**src/rtl/ifu_itcm_rsp_pkg.sv**
```systemverilog
// ---------------------------------------------------------------------------
// ifu_itcm_rsp_pkg
// Shared definitions for the IFU ITCM responder.
//   - Global macros: PC_SIZE, INSTR_SIZE, INSTR_NOP and the ITCM defaults.
//     They are guarded so that an existing project-wide defines file wins.
//   - itcm_state_e: responder FSM state encoding.
// ---------------------------------------------------------------------------
`ifndef PC_SIZE
`define PC_SIZE 32
`endif
`ifndef INSTR_SIZE
`define INSTR_SIZE 32
`endif
`ifndef INSTR_NOP
`define INSTR_NOP 32'h0000_0013
`endif
`ifndef ITCM_BASE_DEFAULT
`define ITCM_BASE_DEFAULT 32'h8000_0000
`endif
`ifndef ITCM_ADDR_WIDTH_DEFAULT
`define ITCM_ADDR_WIDTH_DEFAULT 14
`endif

package ifu_itcm_rsp_pkg;

    localparam logic [1:0] ST_IDLE_ENC = 2'd0;  // nothing outstanding
    localparam logic [1:0] ST_RSP_ENC  = 2'd1;  // SRAM output valid this cycle
    localparam logic [1:0] ST_HOLD_ENC = 2'd2;  // response parked in holding buffer

    typedef enum logic [1:0] {
        ST_IDLE = ST_IDLE_ENC,
        ST_RSP  = ST_RSP_ENC,
        ST_HOLD = ST_HOLD_ENC
    } itcm_state_e;

endpackage

```
**src/rtl/gnrl_dffs.sv**
```systemverilog
// ---------------------------------------------------------------------------
// General-purpose flop primitives.
//   gnrl_dffr  : asynchronous active-low reset to 0, loads every cycle.
//     dnxt (in, DW), qout (out, DW), clk, rst_n
//   gnrl_dfflr : as gnrl_dffr but loads only when lden is high.
//     lden (in), dnxt (in, DW), qout (out, DW), clk, rst_n
// ---------------------------------------------------------------------------
module gnrl_dffr #(
    parameter int DW = 32
) (
    input  logic [DW-1:0] dnxt,
    output logic [DW-1:0] qout,
    input  logic          clk,
    input  logic          rst_n
);
    logic [DW-1:0] qout_q;

    always_ff @(posedge clk or negedge rst_n) begin
        if (!rst_n) begin
            qout_q <= '0;
        end else begin
            qout_q <= dnxt;
        end
    end

    assign qout = qout_q;
endmodule

module gnrl_dfflr #(
    parameter int DW = 32
) (
    input  logic          lden,
    input  logic [DW-1:0] dnxt,
    output logic [DW-1:0] qout,
    input  logic          clk,
    input  logic          rst_n
);
    logic [DW-1:0] qout_q;

    always_ff @(posedge clk or negedge rst_n) begin
        if (!rst_n) begin
            qout_q <= '0;
        end else if (lden) begin
            qout_q <= dnxt;
        end
    end

    assign qout = qout_q;
endmodule

```
**src/rtl/ifu_itcm_rsp_buf.sv**
```systemverilog
// ---------------------------------------------------------------------------
// ifu_itcm_rsp_buf
// Single-entry holding buffer for a stalled fetch response (data + err).
//   clk, rst_n   : clock, async active-low reset (buffer resets to 0)
//   load_i       : capture data_i/err_i
//   clear_i      : return the entry to 0 (load_i wins if both are high)
//   data_i/err_i : response to capture
//   data_o/err_o : held response
// ---------------------------------------------------------------------------
module ifu_itcm_rsp_buf #(
    parameter int DW = 32
) (
    input  logic          clk,
    input  logic          rst_n,
    input  logic          load_i,
    input  logic          clear_i,
    input  logic [DW-1:0] data_i,
    input  logic          err_i,
    output logic [DW-1:0] data_o,
    output logic          err_o
);
    logic          buf_en;
    logic [DW:0]   buf_d;
    logic [DW:0]   buf_q;

    always_comb begin
        buf_en = load_i | clear_i;
        buf_d  = '0;
        if (load_i) begin
            buf_d = {err_i, data_i};
        end
    end

    gnrl_dfflr #(.DW(DW + 1)) u_buf_dff (
        .lden  (buf_en),
        .dnxt  (buf_d),
        .qout  (buf_q),
        .clk   (clk),
        .rst_n (rst_n)
    );

    assign err_o  = buf_q[DW];
    assign data_o = buf_q[DW-1:0];
endmodule

```
**src/rtl/ifu_itcm_rsp.sv**
```systemverilog
// ---------------------------------------------------------------------------
// ifu_itcm_rsp
// IFU fetch responder in front of a single-port synchronous ITCM SRAM with
// 1-cycle read latency. One fetch per cycle sustained, full backpressure on
// the response side, and a loader write port that has priority over fetch.
//
// Handshake rule (all three channels): a transfer happens on a rising edge
// where valid and ready are both high; ready may depend combinationally on
// valid of the other channels, and a presented response holds its payload
// stable until it is taken.
//
// Ports:
//   clk, rst_n                      clock, async active-low reset
//   ifu_req_valid/ready/pc          fetch request channel
//   ifu_rsp_valid/ready/instr/err   fetch response channel (err = out of window)
//   ld_valid/ready/addr/wdata       loader write channel (word address)
//   ram_cs/we/addr/wdata, ram_dout  SRAM macro interface
//   dbg_state                       current FSM state (itcm_state_e encoding)
// ---------------------------------------------------------------------------
module ifu_itcm_rsp
    import ifu_itcm_rsp_pkg::*;
#(
    parameter int                   ITCM_ADDR_WIDTH = `ITCM_ADDR_WIDTH_DEFAULT,
    parameter logic [`PC_SIZE-1:0]  ITCM_BASE       = `ITCM_BASE_DEFAULT
) (
    input  logic                        clk,
    input  logic                        rst_n,
    input  logic                        ifu_req_valid,
    output logic                        ifu_req_ready,
    input  logic [`PC_SIZE-1:0]         ifu_req_pc,
    output logic                        ifu_rsp_valid,
    input  logic                        ifu_rsp_ready,
    output logic [`INSTR_SIZE-1:0]      ifu_rsp_instr,
    output logic                        ifu_rsp_err,
    input  logic                        ld_valid,
    output logic                        ld_ready,
    input  logic [ITCM_ADDR_WIDTH-3:0]  ld_addr,
    input  logic [`INSTR_SIZE-1:0]      ld_wdata,
    output logic                        ram_cs,
    output logic                        ram_we,
    output logic [ITCM_ADDR_WIDTH-3:0]  ram_addr,
    output logic [`INSTR_SIZE-1:0]      ram_wdata,
    input  logic [`INSTR_SIZE-1:0]      ram_dout,
    output logic [1:0]                  dbg_state
);
    itcm_state_e              state_d;
    itcm_state_e              state_q;
    logic [1:0]               state_raw_q;
    logic                     err_d;
    logic                     err_q;

    logic                     is_idle;
    logic                     is_rsp;
    logic                     is_hold;
    logic                     slot_free;
    logic                     req_hsk;
    logic                     ld_hsk;
    logic                     in_win;
    logic [`INSTR_SIZE-1:0]   fresh_instr;
    logic [`INSTR_SIZE-1:0]   buf_data;
    logic                     buf_err;
    logic                     buf_load;
    logic                     buf_clear;
    logic                     unused_pc_lsb;

    // Instructions are word aligned; the byte offset carries no information.
    assign unused_pc_lsb = ^ifu_req_pc[1:0];

    assign state_q = itcm_state_e'(state_raw_q);
    assign is_idle = (state_q == ST_IDLE);
    assign is_rsp  = (state_q == ST_RSP);
    assign is_hold = (state_q == ST_HOLD);

    // The single response slot frees up either when empty or in the very
    // cycle the current response is taken, which gives back-to-back fetch.
    assign slot_free = is_idle | ((is_rsp | is_hold) & ifu_rsp_ready);

    // Loader owns the SRAM port whenever it asks; fetch waits it out.
    assign ld_ready      = ld_valid & slot_free;
    assign ifu_req_ready = ~ld_valid & slot_free;
    assign ld_hsk        = ld_valid & ld_ready;
    assign req_hsk       = ifu_req_valid & ifu_req_ready;

    assign in_win = (ifu_req_pc[`PC_SIZE-1:ITCM_ADDR_WIDTH] ==
                     ITCM_BASE[`PC_SIZE-1:ITCM_ADDR_WIDTH]);

    // SRAM port: out-of-window fetches never touch the macro.
    always_comb begin
        ram_cs    = ld_hsk | (req_hsk & in_win);
        ram_we    = ld_hsk;
        ram_addr  = ld_hsk ? ld_addr : ifu_req_pc[ITCM_ADDR_WIDTH-1:2];
        ram_wdata = ld_wdata;
    end

    // Error flag travels with the request into the response cycle.
    assign err_d = ~in_win;

    gnrl_dfflr #(.DW(1)) u_err_dff (
        .lden  (req_hsk),
        .dnxt  (err_d),
        .qout  (err_q),
        .clk   (clk),
        .rst_n (rst_n)
    );

    always_comb begin
        state_d = state_q;
        case (state_q)
            ST_IDLE: begin
                if (req_hsk) begin
                    state_d = ST_RSP;
                end
            end
            ST_RSP, ST_HOLD: begin
                if (ifu_rsp_ready) begin
                    state_d = req_hsk ? ST_RSP : ST_IDLE;
                end else begin
                    state_d = ST_HOLD;
                end
            end
            default: state_d = ST_IDLE;
        endcase
    end

    gnrl_dffr #(.DW(2)) u_state_dff (
        .dnxt  (state_d),
        .qout  (state_raw_q),
        .clk   (clk),
        .rst_n (rst_n)
    );

    assign fresh_instr = err_q ? `INSTR_NOP : ram_dout;

    // The SRAM output is only valid in the RSP cycle, so a stalled response
    // is parked here rather than re-reading the macro.
    assign buf_load  = is_rsp & ~ifu_rsp_ready;
    assign buf_clear = is_hold & ifu_rsp_ready;

    ifu_itcm_rsp_buf #(.DW(`INSTR_SIZE)) u_buf (
        .clk     (clk),
        .rst_n   (rst_n),
        .load_i  (buf_load),
        .clear_i (buf_clear),
        .data_i  (fresh_instr),
        .err_i   (err_q),
        .data_o  (buf_data),
        .err_o   (buf_err)
    );

    always_comb begin
        ifu_rsp_valid = ~is_idle;
        ifu_rsp_instr = is_hold ? buf_data : fresh_instr;
        // err_q lingers after the response; only report it while presenting.
        ifu_rsp_err   = is_hold ? buf_err : (is_rsp & err_q);
        dbg_state     = state_raw_q;
    end
endmodule

```
**config.mk**
```make
export PLATFORM = ihp-sg13g2
export DESIGN_NAME = ifu_itcm_rsp
export DESIGN_NICKNAME = d
export VERILOG_FILES = /design/src/rtl/ifu_itcm_rsp_pkg.sv /design/src/rtl/gnrl_dffs.sv /design/src/rtl/ifu_itcm_rsp_buf.sv /design/src/rtl/ifu_itcm_rsp.sv
export SDC_FILE = /design/constraint.sdc
export NUM_CORES = 1
export LEC_CHECK = 0
export BUFFER_PORTS_ARGS = -buffer_cell sg13g2_buf_2
export CAP_MARGIN = 5
export CORE_ASPECT_RATIO = 1.4
export CORE_UTILIZATION = 40
export CTS_BUF_LIST = sg13g2_buf_4 sg13g2_buf_8 sg13g2_buf_16
export DETAILED_ROUTE_END_ITERATION = 8
export PLACE_DENSITY = 0.75
export SLEW_MARGIN = 20
export SYNTH_ARGS = -nofsm -noshare
export SYNTH_HDL_FRONTEND = slang
export SYNTH_HIERARCHICAL = 1
export SYNTH_SLANG_ARGS = --single-unit
```
**constraint.sdc**
```tcl
create_clock -name clk -period 1.45 [get_ports clk]
set_input_delay 0.145 -clock clk [delete_from_list [all_inputs] [get_ports clk]]
set_output_delay 0.145 -clock clk [all_outputs]
set_load 0.05 [all_outputs]
```
Word-level counts from Yosys, hierarchy flattened. Cells that the tools add are included.

Equal/unequal tests: 4. Muxes and demuxes: 9. Bitwise operators: 17. Reductions and logical operators: 2.

Operators with widths (count): 32-bit 2-to-1 mux (2); 33-bit 2-to-1 mux (1); 18-bit equality test (second input constant) (1); 12-bit 2-to-1 mux (1); 1-bit AND (9); 2-bit 2-to-1 mux (2); 1-bit NOT (4); 1-bit OR (4); 2-bit one-hot mux with 2 select lines (1); 2-bit by 1-bit equality test with 1-bit output (second input constant) (1); 2-bit equality test (second input constant) (1); 2-bit zero test (1); 1-bit 2-to-1 mux (2); 2-bit by 1-bit != test with 1-bit output (second input constant) (1); 2-bit OR reduction (1).

Register bits: 36. Output and inout port bits: 84. Word-level logic and storage cells: 35.

Longest topological paths before layout.
Depth after elaboration: 9. Gate-level depth with buffers: 8. Mapped depth without buffers: 5.

By module. Netlist, hierarchy kept.

By module, submodules not included: gnrl_dfflr (u_buf.u_buf_dff) (instances 1, cells an instance 70, area each 2402.3 um^2, sequential area each 1616.6 um^2); ifu_itcm_rsp (instances 1, cells an instance 146, area each 1674.7 um^2, sequential area each 0.0 um^2); ifu_itcm_rsp_buf (instances 1, cells an instance 37, area each 381.0 um^2, sequential area each 0.0 um^2); gnrl_dffr (instances 1, cells an instance 2, area each 98.0 um^2, sequential area each 98.0 um^2); gnrl_dfflr (u_err_dff) (instances 1, cells an instance 2, area each 67.1 um^2, sequential area each 49.0 um^2).

Worst setup path after synthesis. Ideal clock, no wire load.

Kind: register to output. From: register u_state_dff.qout_q[1], in the netlist u_state_dff/qout[1]. To: output port ram_we. Data arrival time: 1.274 ns. Data required time: 1.305 ns. Slack: 0.031 ns. Stages on the path, launching flop included: 7. Cells stage by stage: dfrbpq_1 nor2b_1 o21ai_1 nand2_2 buf_8 inv_1 buf_1.

Longest elaborated chain between the ends: 6. Elaborated cells between the ends (all ways): 8. Those cells by class: eq/ne (2); bitwise (5); reduce/logical (1).

RTL lines: start, declared (RTL line gnrl_dffs.sv:16) `logic [DW-1:0] qout_q;`; start signal, assigned (RTL line gnrl_dffs.sv:22) `qout_q <= dnxt;`; 2-bit by 1-bit equality test with 1-bit output / 2-bit equality test (equally long branches) (RTL line ifu_itcm_rsp.sv:71, ifu_itcm_rsp.sv:72); 1-bit OR (RTL line ifu_itcm_rsp.sv:76) `assign slot_free = is_idle | ((is_rsp | is_hold) & ifu_rsp_ready);`; 1-bit AND (RTL line ifu_itcm_rsp.sv:76); 1-bit OR (*) (RTL line ifu_itcm_rsp.sv:76); 1-bit AND (*) (RTL line ifu_itcm_rsp.sv:79) `assign ld_ready = ld_valid & slot_free;`; via ld_ready (RTL line ifu_itcm_rsp.sv:36) `output logic ld_ready,`; 1-bit AND (*) (RTL line ifu_itcm_rsp.sv:81) `assign ld_hsk = ld_valid & ld_ready;`; end, declared (RTL line ifu_itcm_rsp.sv:40) `output logic ram_we,`.

The timed path passes the listed nets; every way through them passes the cells marked *.

Final worst setup path.
From: register u_state_dff.qout_q[0], in the netlist u_state_dff/qout[0]. To: output port ifu_rsp_instr[8].

Longest elaborated chain between the ends: 2.

RTL lines: 2-bit equality test (RTL line ifu_itcm_rsp.sv:72) `assign is_hold = (state_q == ST_HOLD);`; 32-bit 2-to-1 mux (RTL line ifu_itcm_rsp.sv:152) `ifu_rsp_instr = is_hold ? buf_data : fresh_instr;`; end, declared (RTL line ifu_itcm_rsp.sv:33) `` output logic [`INSTR_SIZE-1:0] ifu_rsp_instr, ``.

No other way between the ends.

==> flow_metrics.env <==
export IMPL_vias=2004
export IMPL_cts_sinks=36
export IMPL_grt_pass1_wl_um=15500
export IMPL_fin_crit_sh_pct=92.8
export IMPL_placementRows=33
export IMPL_hold_path_cell_count=2
export IMPL_hold_class="in -> reg"
export IMPL_reg2reg_to="u_buf/u_buf_dff/qout[27]$_DFFE_PN0P_"
export IMPL_ir_worst_vdd_mv=5.96
export IMPL_r2r_slack_ps=310
export IMPL_syn_nets=370
export IMPL_gp_congestion=0.611
export IMPL_root_buffer="buf_4"
export IMPL_synth_seq_cells=36
export IMPL_cts_tree="done"
export IMPL_cp_max_fo=8
export IMPL_synth_compound_area_share_pct=0.785
export IMPL_hold_path_end="u_state_dff/qout[1]$_DFF_PN0_"
export IMPL_wl_metal3_um=4120
export IMPL_criticalPathCategory="reg -> out"
export IMPL_relSlewSlack_pct=90.5
export IMPL_ys_seq_area_share_pct=38.1
export IMPL_drv_slew=0
export IMPL_p_int_uw=1810
export IMPL_ys_types=22
export IMPL_hpwlAfterDp_um=8520
export IMPL_r2r_start="u_state_dff/qout[0]$_DFF_PN0_"
export IMPL_cp_data_required_time_ps=1310
export IMPL_finClkSkew_ps=4.96
export IMPL_yosysWarnings=7
export IMPL_cts_buffers=9
export IMPL_crit_slowest_cell="dfrbpq_1"
export IMPL_crit_path_cell_trace="nand2b_1 > buf_2 > buf_4 > mux2_1 > buf_2"
export IMPL_slowest_delay_ps=230
export IMPL_placed_area_um2=5460
export IMPL_holdCritStartpoint="ifu_rsp_ready"
export IMPL_grt_overflow_total=0
export IMPL_clk_pin_slew_worst_paths_ps=40
export IMPL_die_x_um=126
export IMPL_setup_viol=0
export IMPL_max_cap_viol_count=0
export IMPL_antenna_found_initial=0
export IMPL_synthMuxAreaShare_pct=30.9
export IMPL_htree_levels=3
export IMPL_regArea_um2=1770
export IMPL_clk_latency_ps=230
export IMPL_routed_wl_um=10200
export IMPL_comb_power_share_pct=18.2
export IMPL_switching_share_pct=19.4
export IMPL_min_period_ps=1340
export IMPL_via_per_inst=5.26
export IMPL_fillers=652
export IMPL_seq_power_share_pct=61.0
export IMPL_route_antenna_remaining_nets=0
export IMPL_grt_start_max_net_pins=9
export IMPL_firstDrtPassIters=4
export IMPL_final_common_cell="buf_2"
export IMPL_power_leakage_uw=0.386
export IMPL_synthSimpleGateAreaFrac_pct=17.3
export IMPL_fin_nets=492
export IMPL_final_cell_mix="131 x buf_2, 71 x mux2_1, 35 x dfrbpq_1, 34 x and2_1, 32 x nor2b_1"
export IMPL_taps=0
export IMPL_timing_hold_ws_ps=56.5
export IMPL_start_util_pct=41.1
export IMPL_synth_comb_area_leader="multiplexers"
export IMPL_metal4_length_um=129
export IMPL_layout_drive_gt1_share_pct=42.0
export IMPL_cp_arrival_ps=1200
export IMPL_drv_fanout=0
export IMPL_multiInputGateArea_um2=2260
export IMPL_power_density_nw_per_um2=395
export IMPL_coreArea_um2=11300
export IMPL_io_pins=197
export IMPL_cpMostUsedCell="buf_2"
export IMPL_setup_tns_ps=0
export IMPL_clock_power_share_pct=20.8
export IMPL_syn_area_per_cell_um2=18.0
export IMPL_switching_power_uw=434
export IMPL_remaining_drc_errors=0
export IMPL_rsz0062_at_grt="true"
export IMPL_metal2_length_um=5910
export IMPL_outcome="finished clean"
export IMPL_area_growth_synth_to_final_pct=22.7
export IMPL_die_h_um=162
export IMPL_insertedDiodeCount=0
export IMPL_io_buffers=130
export IMPL_grt_pass1_vias=2220
export IMPL_finalHoldViolations=0
export IMPL_syn_cell_area_um2=4620
export IMPL_crit_path_start_kind="flop"
export IMPL_dieArea_um2=20400
export IMPL_fmax_mhz=744
export IMPL_worstRegToRegCells=7
export IMPL_syn_inst=257
export IMPL_final_cell_area_um2=5670
export IMPL_clockBufferDepth=2
export IMPL_wl_per_cell_um=26.7
export IMPL_dr_first_iter_drc_count=103
export IMPL_grtUsageTotal_pct=7.03
export IMPL_tightestPinTransition_ps=239
export IMPL_synth_xor_area_share_pct=0
export IMPL_end_kind="output port"
how the worst max path moves through the flow:
stage | start | to | slack (ps) | depth (start not counted)
final | u_state_dff/qout[0]$_DFF_PN0_ | ifu_rsp_instr[8] | 110 | 5
after global placement | u_state_dff/qout[1]$_DFF_PN0_ | ram_addr[2] | 190 | 6
after floorplan | u_state_dff/qout[1]$_DFF_PN0_ | ram_we | 30 | 6
after CTS | u_state_dff/qout[1]$_DFF_PN0_ | ram_addr[1] | 40 | 6
after global routing | u_state_dff/qout[1]$_DFF_PN0_ | ram_addr[9] | 0.3 | 6
after detailed placement | u_state_dff/qout[1]$_DFF_PN0_ | ram_addr[1] | 180 | 6
synthesized netlist by cell type, drive strengths merged:
master / number / area, um2
and2: 34 / 308
nand4: 1 / 10.9
nand3b: 1 / 12.7
nor4: 4 / 43.5
dfrbpq: 36 / 1760
nor2b: 32 / 290
nand3: 2 / 18.1
nand2b: 3 / 27.2
nand2: 2 / 18.1
nor2: 3 / 21.8
buf: 49 / 579
or2: 5 / 49.0
a21oi: 1 / 9.07
inv: 3 / 16.3
mux2: 78 / 1430
o21ai: 3 / 27.2
worst max-delay path: cells and delay by family (launching register included):
family	cells	cell delay (ps)
multiplexers	1	180
buffers and inverters	3	450
AND/OR/NAND/NOR	1	120
flip-flops	1	230
registers in the layout (all words and copies together), names as in the netlist:
register	cells
u_buf/u_buf_dff/qout	33
u_err_dff/qout	1
u_state_dff/qout	2
routing by layer:
layer,GRT usage (%),up-vias,part of all wire [%]
Metal5,0,-,0
Metal4,0.139,0,1.3
Metal3,9.91,19,41
Metal2,19.2,886,58
Metal1,-,1099,-
power groups by stage:
| stage | clock network, uW | registers [uW] | logic (uW) |
|---|---|---|---|
| finish | 465 | 1370 | 408 |
| global route | 527 | 1370 | 432 |
| CTS | 485 | 1370 | 401 |
| detailed placement | 0 | 1380 | 399 |
| global placement | 0 | 1380 | 393 |
| floorplan | 0 | 1390 | 375 |
cell families after synthesis:
kind of cell           after synthesis
and+or+nand+nor                     87
muxes                               78
buffers and inverters               52
DFF                                 36
AOI/OAI and AO/OA                    4
per-stage QoR:
stage | util, % | power, uW | worst slack (ps) | cells
after CTS | 49.9 | 2250 | 42.8 | 380
after floorplan | - | 1760 | 31.5 | 257
after detailed placement | 48.5 | 1780 | 175 | 366
after global routing | 50.4 | 2330 | 0.301 | 381
final | 50.4 | 2240 | 105 | 381
after global placement | 48.5 | 1770 | 194 | 366
timing repair:
action	4_1_cts	5_1_grt
hold buffers	0	0
pin swaps	1	1
setup buffers	1	1
setup endpoints to repair	15	28
gates resized for setup	1	10
hold endpoints to repair	0	0
cell type report:
| class | count | area share, % |
|---|---|---|
| clock inverters | 4 | 0.384 |
| flip-flops and latches | 36 | 31.1 |
| clock buffers | 9 | 2.30 |
| repair buffers | 160 | 26.0 |
| inverters | 3 | 0.288 |
| multi-input cells | 169 | 39.9 |
Power figures use the tool's default switching activity.
